## src/rtl/ctrl_pkg.sv

```systemverilog
// Shared types and constants for the vector control sequencer: opcode map,
// FSM state encoding and the decoded control bundle.
package ctrl_pkg;

  localparam logic [2:0] OP_ALUR   = 3'b000;
  localparam logic [2:0] OP_ALUI   = 3'b001;
  localparam logic [2:0] OP_LOAD   = 3'b010;
  localparam logic [2:0] OP_STORE  = 3'b011;
  localparam logic [2:0] OP_BRANCH = 3'b100;
  localparam logic [2:0] OP_JUMP   = 3'b101;
  localparam logic [2:0] OP_NOP    = 3'b110;
  localparam logic [2:0] OP_HALT   = 3'b111;

  localparam logic [2:0] ALU_ADD = 3'b000;
  localparam logic [2:0] ALU_SUB = 3'b001;

  typedef enum logic [1:0] {
    ST_IDLE = 2'd0,
    ST_EXEC = 2'd1,
    ST_MEM  = 2'd2,
    ST_HALT = 2'd3
  } state_t;

  // branch marks ops whose PCSrc follows the live zero flag
  typedef struct packed {
    logic       pcSrc;
    logic       branch;
    logic       regWrite;
    logic       immSrc;
    logic       aluSrc;
    logic       memWrite;
    logic       memRead;
    logic       memtoReg;
    logic [2:0] aluOp;
  } ctrl_t;

  // Only the ALU and memory opcodes (MSB clear) have a vector form.
  function automatic logic vecCapable(input logic [2:0] op);
    return ~op[2];
  endfunction

  function automatic state_t entryState(input logic [2:0] op);
    if (op == OP_HALT) return ST_HALT;
    if (op == OP_LOAD || op == OP_STORE) return ST_MEM;
    return ST_EXEC;
  endfunction

endpackage

```

## src/rtl/vector_control_sequencer_if.sv

```systemverilog
// Instruction handshake, datapath controls and sequencing status between the
// decode stage, the sequencer and the scalar/vector datapath.
interface vector_control_sequencer_if #(
  parameter int LANES   = 4,
  parameter int VLEN    = 16,
  parameter int ALUOP_W = 3
);
  localparam int BEATS  = VLEN / LANES;
  localparam int BIDX_W = (BEATS > 1) ? $clog2(BEATS) : 1;

  logic               instr_valid;
  logic               instr_ready;
  logic [2:0]         opcode;
  logic [2:0]         funct;
  logic               vec;
  logic               zero_flag;
  logic               mem_ready;
  logic               PCSrc;
  logic               RegWrite;
  logic               ImmSrc;
  logic               ALUSrc;
  logic               MemWrite;
  logic               MemRead;
  logic               MemtoReg;
  logic [ALUOP_W-1:0] AluOp;
  logic               vec_active;
  logic [BIDX_W-1:0]  beat_idx;
  logic               busy;
  logic               done;
  logic               halted;

  modport master (
    output instr_valid, opcode, funct, vec, zero_flag, mem_ready,
    input  instr_ready, PCSrc, RegWrite, ImmSrc, ALUSrc, MemWrite, MemRead, MemtoReg,
    input  AluOp, vec_active, beat_idx, busy, done, halted
  );

  modport slave (
    input  instr_valid, opcode, funct, vec, zero_flag, mem_ready,
    output instr_ready, PCSrc, RegWrite, ImmSrc, ALUSrc, MemWrite, MemRead, MemtoReg,
    output AluOp, vec_active, beat_idx, busy, done, halted
  );

endinterface

```

## src/rtl/ctrl_decoder.sv

```systemverilog
// Pure combinational opcode/funct decode into the control bundle that the
// sequencer latches when it accepts an instruction.
module ctrl_decoder
  import ctrl_pkg::*;
(
  input  logic [2:0] opcode,
  input  logic [2:0] funct,
  output ctrl_t      ctrl
);

  always_comb begin
    ctrl       = '0;
    ctrl.aluOp = ALU_ADD;
    case (opcode)
      OP_ALUR: begin
        ctrl.regWrite = 1'b1;
        ctrl.aluOp    = funct;
      end
      OP_ALUI: begin
        ctrl.regWrite = 1'b1;
        ctrl.aluSrc   = 1'b1;
        ctrl.immSrc   = 1'b1;
        ctrl.aluOp    = funct;
      end
      // RegWrite for a load is further qualified by mem_ready in the sequencer
      OP_LOAD: begin
        ctrl.memRead  = 1'b1;
        ctrl.memtoReg = 1'b1;
        ctrl.regWrite = 1'b1;
      end
      OP_STORE:  ctrl.memWrite = 1'b1;
      OP_BRANCH: begin
        ctrl.branch = 1'b1;
        ctrl.aluOp  = ALU_SUB;
      end
      OP_JUMP:   ctrl.pcSrc = 1'b1;
      default:   ;
    endcase
  end

endmodule

```

## src/rtl/vector_control_sequencer.sv

```systemverilog
// Multi-cycle control sequencer: latches decoded controls on acceptance and
// steps scalar or vector instructions through their beats.
module vector_control_sequencer
  import ctrl_pkg::*;
#(
  parameter int LANES   = 4,
  parameter int VLEN    = 16,
  parameter int ALUOP_W = 3
) (
  input  logic                        clk,
  input  logic                        rst,
  vector_control_sequencer_if.slave   bus
);

  localparam int BEATS  = VLEN / LANES;
  localparam int BIDX_W = (BEATS > 1) ? $clog2(BEATS) : 1;
  localparam logic [BIDX_W-1:0] LAST_BEAT = BIDX_W'(BEATS - 1);

  state_t            stateReg;
  ctrl_t             ctrlReg;
  ctrl_t             decoded;
  logic              vecReg;
  logic [BIDX_W-1:0] beatReg;
  logic              doneReg;

  logic inExec;
  logic inMem;
  logic active;
  logic retire;
  logic lastBeat;

  ctrl_decoder uDecoder (
    .opcode (bus.opcode),
    .funct  (bus.funct),
    .ctrl   (decoded)
  );

  assign inExec   = (stateReg == ST_EXEC);
  assign inMem    = (stateReg == ST_MEM);
  assign active   = inExec | inMem;
  assign retire   = inExec | (inMem & bus.mem_ready);
  assign lastBeat = ~vecReg | (beatReg == LAST_BEAT);

  always_ff @(posedge clk or negedge rst) begin
    if (!rst) begin
      stateReg <= ST_IDLE;
      ctrlReg  <= '0;
      vecReg   <= 1'b0;
      beatReg  <= '0;
      doneReg  <= 1'b0;
    end else begin
      doneReg <= 1'b0;
      case (stateReg)
        ST_IDLE: begin
          if (bus.instr_valid) begin
            ctrlReg  <= decoded;
            vecReg   <= bus.vec & vecCapable(bus.opcode);
            beatReg  <= '0;
            stateReg <= entryState(bus.opcode);
          end
        end
        ST_EXEC, ST_MEM: begin
          if (retire) begin
            if (lastBeat) begin
              stateReg <= ST_IDLE;
              ctrlReg  <= '0;
              vecReg   <= 1'b0;
              beatReg  <= '0;
              doneReg  <= 1'b1;
            end else begin
              beatReg <= beatReg + 1'b1;
            end
          end
        end
        ST_HALT: ;
      endcase
    end
  end

  // Branch outcome and load write-back follow their live qualifiers within the beat.
  assign bus.PCSrc    = active & (ctrlReg.pcSrc | (ctrlReg.branch & bus.zero_flag));
  assign bus.RegWrite = active & ctrlReg.regWrite & (inExec | bus.mem_ready);
  assign bus.ImmSrc   = active & ctrlReg.immSrc;
  assign bus.ALUSrc   = active & ctrlReg.aluSrc;
  assign bus.MemWrite = active & ctrlReg.memWrite;
  assign bus.MemRead  = active & ctrlReg.memRead;
  assign bus.MemtoReg = active & ctrlReg.memtoReg;
  assign bus.AluOp    = active ? ALUOP_W'(ctrlReg.aluOp) : '0;

  assign bus.instr_ready = (stateReg == ST_IDLE);
  assign bus.busy        = (stateReg != ST_IDLE);
  assign bus.halted      = (stateReg == ST_HALT);
  assign bus.done        = doneReg;
  assign bus.vec_active  = vecReg;
  assign bus.beat_idx    = beatReg;

endmodule
```

## src/flat_wrapper.sv

```systemverilog
// flat-port wrapper written by rule: the top's interface ports become plain ports
module vector_control_sequencer_flat import ctrl_pkg::*;
#(
  parameter int LANES   = 4,
  parameter int VLEN    = 16,
  parameter int ALUOP_W = 3
)
  (clk, rst, bus_instr_valid, bus_opcode, bus_funct, bus_vec, bus_zero_flag, bus_mem_ready, bus_instr_ready, bus_PCSrc, bus_RegWrite, bus_ImmSrc, bus_ALUSrc, bus_MemWrite, bus_MemRead, bus_MemtoReg, bus_AluOp, bus_vec_active, bus_beat_idx, bus_busy, bus_done, bus_halted);
  vector_control_sequencer_if #(.LANES(LANES), .VLEN(VLEN), .ALUOP_W(ALUOP_W)) bus_i ();
  input  logic clk;
  input  logic rst;
  input wire logic [$bits(bus_i.instr_valid)-1:0] bus_instr_valid;
  input wire logic [$bits(bus_i.opcode)-1:0] bus_opcode;
  input wire logic [$bits(bus_i.funct)-1:0] bus_funct;
  input wire logic [$bits(bus_i.vec)-1:0] bus_vec;
  input wire logic [$bits(bus_i.zero_flag)-1:0] bus_zero_flag;
  input wire logic [$bits(bus_i.mem_ready)-1:0] bus_mem_ready;
  output wire logic [$bits(bus_i.instr_ready)-1:0] bus_instr_ready;
  output wire logic [$bits(bus_i.PCSrc)-1:0] bus_PCSrc;
  output wire logic [$bits(bus_i.RegWrite)-1:0] bus_RegWrite;
  output wire logic [$bits(bus_i.ImmSrc)-1:0] bus_ImmSrc;
  output wire logic [$bits(bus_i.ALUSrc)-1:0] bus_ALUSrc;
  output wire logic [$bits(bus_i.MemWrite)-1:0] bus_MemWrite;
  output wire logic [$bits(bus_i.MemRead)-1:0] bus_MemRead;
  output wire logic [$bits(bus_i.MemtoReg)-1:0] bus_MemtoReg;
  output wire logic [$bits(bus_i.AluOp)-1:0] bus_AluOp;
  output wire logic [$bits(bus_i.vec_active)-1:0] bus_vec_active;
  output wire logic [$bits(bus_i.beat_idx)-1:0] bus_beat_idx;
  output wire logic [$bits(bus_i.busy)-1:0] bus_busy;
  output wire logic [$bits(bus_i.done)-1:0] bus_done;
  output wire logic [$bits(bus_i.halted)-1:0] bus_halted;
  assign bus_i.instr_valid = bus_instr_valid;
  assign bus_i.opcode = bus_opcode;
  assign bus_i.funct = bus_funct;
  assign bus_i.vec = bus_vec;
  assign bus_i.zero_flag = bus_zero_flag;
  assign bus_i.mem_ready = bus_mem_ready;
  assign bus_instr_ready = bus_i.instr_ready;
  assign bus_PCSrc = bus_i.PCSrc;
  assign bus_RegWrite = bus_i.RegWrite;
  assign bus_ImmSrc = bus_i.ImmSrc;
  assign bus_ALUSrc = bus_i.ALUSrc;
  assign bus_MemWrite = bus_i.MemWrite;
  assign bus_MemRead = bus_i.MemRead;
  assign bus_MemtoReg = bus_i.MemtoReg;
  assign bus_AluOp = bus_i.AluOp;
  assign bus_vec_active = bus_i.vec_active;
  assign bus_beat_idx = bus_i.beat_idx;
  assign bus_busy = bus_i.busy;
  assign bus_done = bus_i.done;
  assign bus_halted = bus_i.halted;
  vector_control_sequencer #(.LANES(LANES), .VLEN(VLEN), .ALUOP_W(ALUOP_W)) u_core (.clk(clk), .rst(rst), .bus(bus_i));
endmodule
```

## config.mk

```make
export PLATFORM = ihp-sg13g2
export DESIGN_NAME = vector_control_sequencer_flat
export DESIGN_NICKNAME = d
export VERILOG_FILES = /design/src/rtl/ctrl_pkg.sv /design/src/rtl/vector_control_sequencer_if.sv /design/src/rtl/ctrl_decoder.sv /design/src/rtl/vector_control_sequencer.sv /design/src/flat_wrapper.sv
export SDC_FILE = /design/constraint.sdc
export NUM_CORES = 1
export LEC_CHECK = 0
export BUFFER_PORTS_ARGS = -buffer_cell sg13g2_buf_2
export CAP_MARGIN = 20
export CORE_AREA = 18 18 81 84
export DETAILED_ROUTE_END_ITERATION = 10
export DIE_AREA = 0 0 99 102
export PLACE_DENSITY = 0.6
export REMOVE_ABC_BUFFERS = 1
export SLEW_MARGIN = 20
export SYNTH_ARGS = -nofsm -noshare
export SYNTH_HDL_FRONTEND = slang
export SYNTH_SLANG_ARGS = --single-unit
```

## constraint.sdc

```tcl
create_clock -name clk -period 2.5 [get_ports clk]
set_clock_uncertainty 0.05 [all_clocks]
set_input_delay 0.5 -clock clk [delete_from_list [all_inputs] [get_ports clk]]
set_output_delay 0.5 -clock clk [all_outputs]
set_load 0.03 [all_outputs]
```

# --- Word-level counts from Yosys, hierarchy flattened ---
# Cells that the tools add are included.
totals:
  input_bits: 12
  reg_bits: 17
op_classes:
  eq_ne: 13
  n_reduce_logical: 10
  addsub: 1
  n_bitwise: 18
  muxes: 38
ops:
  columns: ["op", "n"]
  rows:
  - ["two-way mux 11 bit", 3]
  - ["two-way mux 2 bit", 12]
  - ["case mux 11 bit (2 select lines)", 1]
  - ["two-way mux 1 bit", 17]
  - ["AND 1 bit", 11]
  - ["equality test 3 bit (second input constant)", 3]
  - ["case mux 2 bit (2 select lines)", 2]
  - ["equality test 2 bit (second input constant)", 3]
  - ["equality test 3 x 2 -> 1 bit (second input constant)", 2]
  - ["case mux 3 bit (2 select lines)", 1]
  - ["OR 1 bit", 5]
  - ["!= test 2 x 1 -> 1 bit (second input constant)", 2]
  - ["AND reduction 4 bit", 1]
  - ["nonzero test 2 bit", 2]
  - ["OR reduction 2 bit", 2]
  - ["equality test 3 x 1 -> 1 bit (second input constant)", 1]
  - ["logical NOT 3 bit", 1]
  - ["two-way mux 3 bit", 1]
  - ["AND reduction 3 bit", 1]
  - ["OR reduction 3 bit", 1]
  - ["adder 2 x 1 -> 2 bit (second input constant)", 1]
  - ["equality test 2 x 1 -> 1 bit (second input constant)", 1]
  - ["logical NOT 2 bit", 1]
  - ["!= test 2 bit (second input constant)", 1]
  - ["other kinds (3)", 4]

# --- Logic depth before layout (Yosys ltp) ---
# Gate-level depths: netlist of the first run.
depth:
  word_depth: 11
  mapped_depth: 5
  mapped_depth_nobuf: 4

# --- By module ---
# From an unflattened synthesis of the first run, not the netlist that was laid out.
unflattened:
  cells_unflattened: 113
  area_unflattened_um2: 1656.5
by_module_without_submodules:
  columns: ["mod", "cells_per_inst", "area_per_inst_um2", "instances", "seq_area_each_um2"]
  rows:
  - ["vector_control_sequencer", 97, 1513.2, 1, 832.8]
  - ["ctrl_decoder", 16, 143.3, 1, 0.0]

# --- Worst setup path before layout of the first run ---
# No wires, ideal clock.
synth_path:
  path_type: "register to output"
  start: "register u_core.stateReg[1]"
  end: "output port bus_ImmSrc"
  setup_slack_ns: 1.025
  arrival_time_ns: 0.925
  required_time_ns: 1.950
  n_path_buf: 2
  stages_incl_launch_ff: 5
  path_cell_list: "dfrbpq_1 > xor2_1 > buf_1 > and2_1 > buf_1"
synth_via:
  elab_chain_len: 3
  word_cells_on_any_way: 4
  cone_classes: "2 x eq/ne; 2 x bitwise"
synth_rtl:
  columns: ["element", "line_no", "text"]
  rows:
  - ["from (decl)", "vector_control_sequencer.sv:19", "state_t stateReg;"]
  - ["from (signal assigned)", "vector_control_sequencer.sv:59", "stateReg <= entryState(bus.opcode);"]
  - ["equality test 2 x 1 -> 1 bit or equality test 2 bit (tied branches)", "vector_control_sequencer.sv:38, vector_control_sequencer.sv:39", null]
  - ["OR 1 bit *", "vector_control_sequencer.sv:40", "assign active = inExec | inMem;"]
  - ["AND 1 bit *", "vector_control_sequencer.sv:83", "assign bus.ImmSrc = active & ctrlReg.immSrc;"]
  - ["to (decl)", "flat_wrapper.sv:21", "output wire logic [$bits(bus_i.ImmSrc)-1:0] bus_ImmSrc;"]
# Every way passes the cells marked *; elsewhere a longest branch is shown, timed or not.

# --- Final worst setup path of the first run ---
layout_path:
  start: "register u_core.stateReg[0]"
  end: "output port bus_AluOp[2]"
layout_via:
  elab_chain_len: 3
  word_cells_on_any_way: 4
  cone_classes: "2 x eq/ne; 1 x mux; 1 x bitwise"
layout_rtl:
  columns: ["element", "line_no", "text"]
  rows:
  - ["equality test 2 x 1 -> 1 bit or equality test 2 bit (tied branches)", "vector_control_sequencer.sv:38, vector_control_sequencer.sv:39", null]
  - ["OR 1 bit *", "vector_control_sequencer.sv:40", null]
  - ["two-way mux 3 bit *", "vector_control_sequencer.sv:88", "assign bus.AluOp = active ? ALUOP_W'(ctrlReg.aluOp) : '0;"]
  - ["to (decl)", "flat_wrapper.sv:26", "output wire logic [$bits(bus_i.AluOp)-1:0] bus_AluOp;"]
# Marked as above.

==> results.yml, run 1 <==
floorplan:
  die_y_um: 102
  row_count: 17
  ios: 29
  core_area_um2: 4010
  dieWidth_um: 99
  die_area_um2: 10100
  start_util: 0.3557
  tapcell.inserted: 0
min_path:
  holdCritStartpoint: "u_core.bus.beat_idx[1]"
  hold_path.class: "reg2reg"
  hold_depth: 2
setup_path:
  worstPathMaxFanout: 8
  reg2regPathDepth: 5
  crit_type: "reg2out"
  path_depth: 4
  required_ns: 1.95
  cpLargestDelayFamily: "buffers and inverters"
  worstPathArrival_ns: 1.18
  slowest_stage: "xor2_1"
  crit_chain: "xor2_1 > buf_1 > and2_1 > buf_2"
  cp-end-kind: "output pin"
  start_kind: "flip-flop"
  crit_start: "u_core.stateReg[0]"
  path_buf_inv: 2
  slowest_delay_ns: 0.31
  regToRegStartpoint: "u_core.stateReg[1]"
clock_network:
  tritoncts: "done"
  cts_made_buffers: 5
  cts_sinks: 15
  post-cts-setup-buffers: 0
  clkLatencyLatePin_ns: 0.18
  cts.clk_slew.worst_paths_ns: 0.05
  cts_resized: 0
  clock_path_buffers: 2
  ctsHoldBuffers: 0
  cts-root-buf: "buf_2"
  htree_num_levels: 2
route:
  num_vias: 627
  drtIter0Drc: 38
  firstDrtPassIters: 3
  drc: 0
  via_per_inst: 5.314
  drt_wl_total_mm: 2.747
  wire_per_inst_um: 23.28
  antenna_left: 0
layout:
  area_delta_synth_final_pct: 19.72
  seq_area_um2: 734.8
  multi_input_area_um2: 613.3
  num_antenna_cells: 0
  nNetsFinal: 131
  fill_cells: 270
  drive_gt1_frac: 0.2966
global_route:
  track_usage: 0.04266
  grt_pass1_vias: 707
  grt-ovfl-total: 0
  grt_pass1_wl_mm: 4.485
  grt_max_degree: 9
  antenna_found_initial: 0
logic_synthesis:
  syn_inst: 85
  netlist_area_um2: 1426
  ys_ff_latch: 15
  yosysWarnings: 1
  seq_area_frac_synth: 0.5153
  ys_types: 21
  syn_avg_cell_area_um2: 16.78
sta:
  hold_slack_ns: 0.2566
  rsz0062_at_grt: "no"
  relSlewSlack: 0.8767
  slew_violations: 0
  tightest_slew_ns: 0.3091
  fanout_violations: 0
  timing.final.crit_share: 0.6920
  max_freq_mhz: 578.0
  fin_crit_ns: 1.730
  finalHoldViolCount: 0
  setup_viol: 0
  tns_ns: 0
power:
  vdd_drop_max_v: 0.001201
  power.leakage_uw: 0.1476
  power_density_nw_per_um2: 252.1
run_status:
  status: "complete, no violations"
placed_design:
  dpl.hpwl_mm: 2.199
  gp_congestion: 0.4881
  io_buffers: 28
run:
  maxCapViolCount: 0
[Yosys cell counts, drive strengths merged]
cell	instances	area [µm²]
a21o	1	12.70
a21oi	7	63.50
and2	12	110.7
buf	4	45.36
dfrbpq	15	734.8
inv	6	32.66
mux2	8	147.0
nand2	6	43.55
nand2b	3	27.22
nand3	1	9.072
nand3b	1	12.70
nand4	3	32.66
nor2	9	65.32
nor2b	1	9.072
nor3	2	18.14
nor4	1	10.89
o21ai	4	36.29
xor2	1	14.52
[final cells by class]
cell class | instances | area share
clock inverter | 1 | 0.003188
inverter | 6 | 0.01913
clock buffer | 5 | 0.02657
sequential | 15 | 0.4304
timing repair buffer | 31 | 0.1615
multi-input combinational | 60 | 0.3592
[power by group]
group	switching, µW	internal (µW)
combinational	12.2	8.97
sequential	0.967	317
clock	50.8	40.6
total	63.9	366
[cell usage in the layout (no fill, tap or decap), drive strengths merged]
| cell | synthesis | final |
|---|---|---|
| nor2b | 1 | 1 |
| nand3b | 1 | 1 |
| nand2b | 3 | 3 |
| dfrbpq | 15 | 15 |
| nand3 | 1 | 1 |
| xor2 | 1 | 1 |
| nor3 | 2 | 2 |
| nand4 | 3 | 3 |
| o21ai | 4 | 4 |
| buf | 4 | 36 |
| mux2 | 8 | 8 |
| nor2 | 9 | 9 |
| a21o | 1 | 1 |
| a21oi | 7 | 7 |
| nor4 | 1 | 1 |
| inv | 6 | 7 |
| and2 | 12 | 12 |
| nand2 | 6 | 6 |
[metal layers]
layer	routed length, µm	up-vias	global-route usage
Metal3	1136	4	0.06355
Metal1	-	359	-
Metal2	1598	264	0.1119
Metal5	0	-	0
Metal4	12	0	0
[worst reg2reg max path, delay by kind of cell, from the launching register on]
kind	cells	stage delay, ns
simple gates	2	0.39
flops	1	0.23
mux	1	0.23
buf+inv	1	0.21
compound gates	1	0.19
[logic make-up after synthesis]
kind of cell,share of synthesized area
flip-flops,0.5153
multiplexers,0.1031
AND/OR/NAND/NOR,0.2379
buffers and inverters,0.05471
XOR/XNOR,0.01018
AO/OA/AOI/OAI,0.07888
[registers in the layout, indices dropped and copies added, names as in the netlist]
| register | flops |
|---|---|
| u_core.ctrlReg | 9 |
| u_core.bus.vec_active | 1 |
| u_core.bus.beat_idx | 2 |
| u_core.stateReg | 2 |
| u_core.bus.done | 1 |
[per-stage QoR]
stage | utilization | cell area [µm²] | std cells | total power, µW | setup slack [ns]
3_3_place_gp | 0.4131 | 1657 | 112 | 342.9 | 0.8609
5_1_grt | 0.4258 | 1707 | 118 | 449.9 | 0.6061
2_1_floorplan | - | 1381 | 81 | 329.8 | 1.058
4_1_cts | 0.4258 | 1707 | 118 | 433.8 | 0.7034
6_report | 0.4258 | 1707 | 118 | 430.3 | 0.7699
3_5_place_dp | 0.4131 | 1657 | 112 | 343.3 | 0.8185
[path summary, 6_finish.rpt]
check / to / slack [ns]
setup / recovery: bus_AluOp[2] / 0.77
hold / removal: u_core.bus.beat_idx[1] / 0.26
setup reg to reg: u_core.ctrlReg[10] / 1.09
hold reg to reg: u_core.bus.beat_idx[1] / 0.26
max in group asynchronous: u_core.bus.beat_idx[0] / 1.59
min in group asynchronous: u_core.ctrlReg[2] / 0.52
(Power assumes the default switching activity.)
==> run 2: changes to the inputs <==
Clock period 2.5 ns to 1.8 ns, I/O delays scaled along.
==> results.yml, run 2 (synthesis results as in run 1) <==
route:
  antenna_left: 0
  wire_per_inst_um: 23.45
  firstDrtPassIters: 2
  drt_wl_total_mm: 2.790
  drc: 0
  drtIter0Drc: 59
  via_per_inst: 5.454
  num_vias: 649
placed_design:
  dpl.hpwl_mm: 2.186
  io_buffers: 28
  gp_congestion: 0.4870
  post-place-ws_ns: 0.3409
floorplan:
  ios: 29
  core_area_um2: 4010
  die_area_um2: 10100
  die_y_um: 102
  start_util: 0.3557
  dieWidth_um: 99
  row_count: 17
  tapcell.inserted: 0
run:
  maxCapViolCount: 0
global_route:
  track_usage: 0.04339
  grt_pass1_wl_mm: 4.579
  grt-ovfl-total: 0
  grt_pass1_vias: 734
  grt_max_degree: 9
  antenna_found_initial: 0
setup_path:
  crit_type: "reg2out"
  reg2reg_slack_ns: 0.48
  cp-end-kind: "output pin"
  start_kind: "flip-flop"
  worstPathArrival_ns: 1.07
  required_ns: 1.39
  worstPathMaxFanout: 6
layout:
  final_core_util: 0.4281
  multi_input_area_um2: 613.3
  seq_area_um2: 734.8
  final_common_cell: "buf_2"
  area_delta_synth_final_pct: 20.36
  nNetsFinal: 132
  final_cell_mix: "34 x buf_2, 15 x dfrbpq_1, 11 x and2_1"
  largest_reg_flops: 9
  num_antenna_cells: 0
  fill_cells: 254
  drive_gt1_frac: 0.3025
  largest_register: "u_core.ctrlReg"
sta:
  fin_ws_ns: 0.3196
  tns_ns: 0
  fanout_violations: 0
  fin_crit_ns: 1.480
  setup_viol: 0
  tightest_slew_ns: 0.2688
  timing.final.crit_share: 0.8224
  finalHoldViolCount: 0
  relSlewSlack: 0.8928
  max_freq_mhz: 675.5
  slew_violations: 0
  rsz0062_at_grt: "no"
clock_network:
  cts-root-buf: "buf_2"
  tritoncts: "done"
  clock_path_buffers: 2
  clkLatencyLatePin_ns: 0.19
  post-cts-setup-buffers: 0
  ctsHoldBuffers: 0
  cts.clk_slew.worst_paths_ns: 0.05
  cts_sinks: 15
  cts_resized: 0
  cts_made_buffers: 5
  htree_num_levels: 2
power:
  pwr-share-comb: 0.049
  internal_power_uw: 508.6
  power_density_nw_per_um2: 350.7
  power.leakage_uw: 0.1513
  switching_share: 0.1549
  clock_power_share: 0.219
  p_switching_uw: 93.24
  pwr-share-seq: 0.733
  vdd_drop_max_v: 0.002071
min_path:
  hold_path.class: "reg2reg"
run_status:
  status: "complete, no violations"
run 2: area by class of cell:
| type | count | area share |
|---|---|---|
| flip-flops and latches | 15 | 0.4281 |
| repair buffers | 32 | 0.1660 |
| inverters | 6 | 0.01903 |
| clock inverters | 1 | 0.003171 |
| multi-input cells | 60 | 0.3573 |
| clock buffers | 5 | 0.02643 |
run 2: critical path: stages, from the launching register on:
cell and delay [ns]:
dfrbpq_1 0.24, xor2_1 0.26, buf_1 0.16, and2_1 0.11, buf_2 0.11
run 2: power by group through the flow:
stage,Clock (µW),Combinational (µW),Sequential [µW]
after CTS,137,29.5,441
after global routing,150,33.4,440
final,132,29.3,441
after global placement,0,29.3,447
after detailed placement,0,29.5,447
after floorplan,0,8.89,449
run 2: per-stage QoR:
step                power [µW]  cell area [µm²]  hold WS, ns  instances
floorplan                458.1             1381       0.2300         81
global placement         476.2             1666       0.2490        113
detailed placement       476.5             1666       0.2481        113
CTS                      607.3             1716       0.2609        119
global route             623.9             1716       0.2730        119
finish                   601.9             1716       0.2576        119
run 2: metal layers:
layer | track usage | share of wire | routed length [µm] | vias to the layer above
Metal5 | 0 | 0 | 0 | -
Metal3 | 0.06615 | 0.40 | 1119 | 11
Metal1 | - | - | - | 360
Metal2 | 0.1119 | 0.59 | 1636 | 278
Metal4 | 0 | 0.012 | 34 | 0
run 2: path summary, 6_finish.rpt:
path,from,endpoint,cells past startpoint
worst max-delay path,u_core.stateReg[1],bus_ALUSrc,4
worst min-delay path,u_core.bus.beat_idx[1],u_core.bus.beat_idx[1],2
worst max register to register,u_core.stateReg[1],u_core.ctrlReg[10],5
worst min register to register,u_core.bus.beat_idx[1],u_core.bus.beat_idx[1],2
max in group asynchronous,rst,u_core.bus.done,2
min in group asynchronous,rst,u_core.ctrlReg[2],1
==> run 3: changes to the inputs <==
Settings changed: ABC_AREA from default to 1, PLACE_DENSITY 0.6 to 0.63.
Clock period 1.8 ns to 1.45 ns, I/O delays scaled along.
==> results.yml, run 3 <==
logic_synthesis:
  ys_ff_latch: 15
  synthFlopType: "dfrbpq_1"
  yosysMostFrequentCell: "nand2_1"
  yosysTopAreaCell: "dfrbpq_1"
  seq_area_frac_synth: 0.4776
  syn_avg_cell_area_um2: 13.74
  ys_top_cells_by_count: "36 x nand2_1, 15 x dfrbpq_1, 13 x nor2b_1, 9 x inv_1, 9 x nor2_1"
  netlist_area_um2: 1539
  synth.area.top_cells: "dfrbpq_1 48%, nand2_1 17%, nor2b_1 7.7%"
  yosysWarnings: 1
  yosysTopAreaCellShare: 0.4776
  syn_inst: 112
  ys_types: 16
clock_network:
  cts.clk_slew.worst_paths_ns: 0.05
  clock_path_buffers: 2
  htree_num_levels: 2
  clkLatencyLatePin_ns: 0.18
  cts_sinks: 15
  ctsHoldBuffers: 0
  cts-root-buf: "buf_2"
  tritoncts: "done"
  cts_made_buffers: 5
layout:
  seq_area_um2: 734.8
  num_antenna_cells: 0
  final_cell_mix: "36 x nand2_1, 36 x buf_2, 15 x dfrbpq_1"
  final_core_util: 0.4620
  largest_register: "u_core.ctrlReg"
  drive_gt1_frac: 0.2800
  fill_cells: 261
  multi_input_area_um2: 693.1
  largest_reg_flops: 9
  area_delta_synth_final_pct: 20.40
  nNetsFinal: 163
floorplan:
  start_util: 0.3837
  dieWidth_um: 99
  core_area_um2: 4010
  ios: 29
  row_count: 17
  die_area_um2: 10100
  tapcell.inserted: 0
  die_y_um: 102
setup_path:
  reg2regPathDepth: 6
  worstPathArrival_ns: 0.97
  worstPathMaxFanout: 8
  path_common_cell: "buf_2"
  regToRegStartpoint: "u_core.stateReg[1]"
  start_kind: "flip-flop"
  endpoint: "bus_ALUSrc"
  reg2reg_to: "u_core.ctrlReg[10]"
  crit_start: "u_core.stateReg[1]"
  path_buf_inv: 2
  crit_chain: "xnor2_1 > buf_2 > nor2b_1 > buf_2"
  cp-end-kind: "output pin"
  cpLargestDelayFamily: "buffers and inverters"
  path_depth: 4
  required_ns: 1.11
  slowest_delay_ns: 0.27
  crit_type: "reg2out"
  slowest_stage: "dfrbpq_1"
  reg2reg_slack_ns: 0.24
sta:
  tightest_slew_ns: 0.2117
  slew_violations: 0
  timing.final.crit_share: 0.9036
  fin_ws_ns: 0.1398
  rsz0062_at_grt: "no"
  fanout_violations: 0
  fin_crit_ns: 1.310
  tns_ns: 0
  setup_viol: 0
  finalHoldViolCount: 0
  hold_slack_ns: 0.2418
  max_freq_mhz: 763.2
  relSlewSlack: 0.9156
route:
  drc: 0
  drt_wl_total_mm: 2.915
  antenna_left: 0
  via_per_inst: 5.047
  wire_per_inst_um: 19.43
  firstDrtPassIters: 4
  num_vias: 757
  drtIter0Drc: 12
placed_design:
  gp_congestion: 0.4710
  io_buffers: 28
  post-place-ws_ns: 0.2126
  dpl.hpwl_mm: 2.393
global_route:
  grt_max_degree: 9
  grt_pass1_vias: 780
  track_usage: 0.04141
  grt-ovfl-total: 0
  grt_pass1_wl_mm: 4.564
  antenna_found_initial: 0
run_status:
  status: "complete, no violations"
power:
  power.leakage_uw: 0.1403
  power_density_nw_per_um2: 1003
  vdd_drop_max_v: 0.005678
min_path:
  hold_path.class: "reg2reg"
run:
  maxCapViolCount: 0
==> run 3: cell types whose count changed after synthesis, sizes merged, moves of 4 or more <==
cell,change
mux2,-8
and2,-12
nor2b,+12
nand3,+7
o21ai,-4
nand2,+34
==> run 3: stage by stage <==
stage | area, µm² | power (µW) | std cells
after floorplan | 1477 | 1384 | 107
after global placement | 1778 | 1665 | 141
after detailed placement | 1778 | 1678 | 141
after CTS | 1829 | 1842 | 147
after global routing | 1853 | 1986 | 150
final | 1853 | 1857 | 150
==> run 3: how the worst min path moves through the flow <==
stage | cells after the start | to | from | slack [ns]
2_1_floorplan | 2 | u_core.ctrlReg[4] | u_core.ctrlReg[4] | 0.21
3_3_place_gp | 2 | u_core.ctrlReg[4] | u_core.ctrlReg[4] | 0.23
3_5_place_dp | 2 | u_core.ctrlReg[4] | u_core.ctrlReg[4] | 0.23
4_1_cts | 3 | u_core.bus.vec_active | bus_vec | 0.24
5_1_grt | 3 | u_core.bus.vec_active | bus_vec | 0.25
6_report | 2 | u_core.ctrlReg[4] | u_core.ctrlReg[4] | 0.24
==> run 3: final cells by class <==
class,instances,share of cell area
timing repair buffer,37,0.1753
inverter,9,0.02644
multi-input combinational,83,0.3741
clock buffer,5,0.02449
sequential,15,0.3967
clock inverter,1,0.002938
==> run 3: timing repair <==
action	4_1_cts	5_1_grt
gates resized for setup	0	1
setup buffers	0	3
setup endpoints to repair	0	6
==> run 3: metal layers <==
metal | wire, µm | vias up | track usage
Metal1 | - | 428 | -
Metal2 | 1865 | 316 | 0.1180
Metal3 | 998 | 13 | 0.05425
Metal4 | 50 | 0 | 0
Metal5 | 0 | - | 0
==> run 3: cells by family (layout without fill, tap and decap cells) <==
logic type / Yosys count / in the layout / share of synthesized area
simple gates: 76 / 76 / 0.4021
flops: 15 / 15 / 0.4776
buf+inv: 14 / 52 / 0.07193
compound gates: 5 / 5 / 0.02948
xor+xnor: 2 / 2 / 0.01887
==> run 3: report_power, final <==
group          switching, µW  total [µW]  internal, µW
registers               73.6         868           794
logic                    515         828           312
clock network           91.2         162          70.2
==> run 3: worst min-delay path, cell delays in order (launching register included) <==
cell and delay (ns):
dfrbpq_1 0.18, nand2_1 0.04, nand2_1 0.04
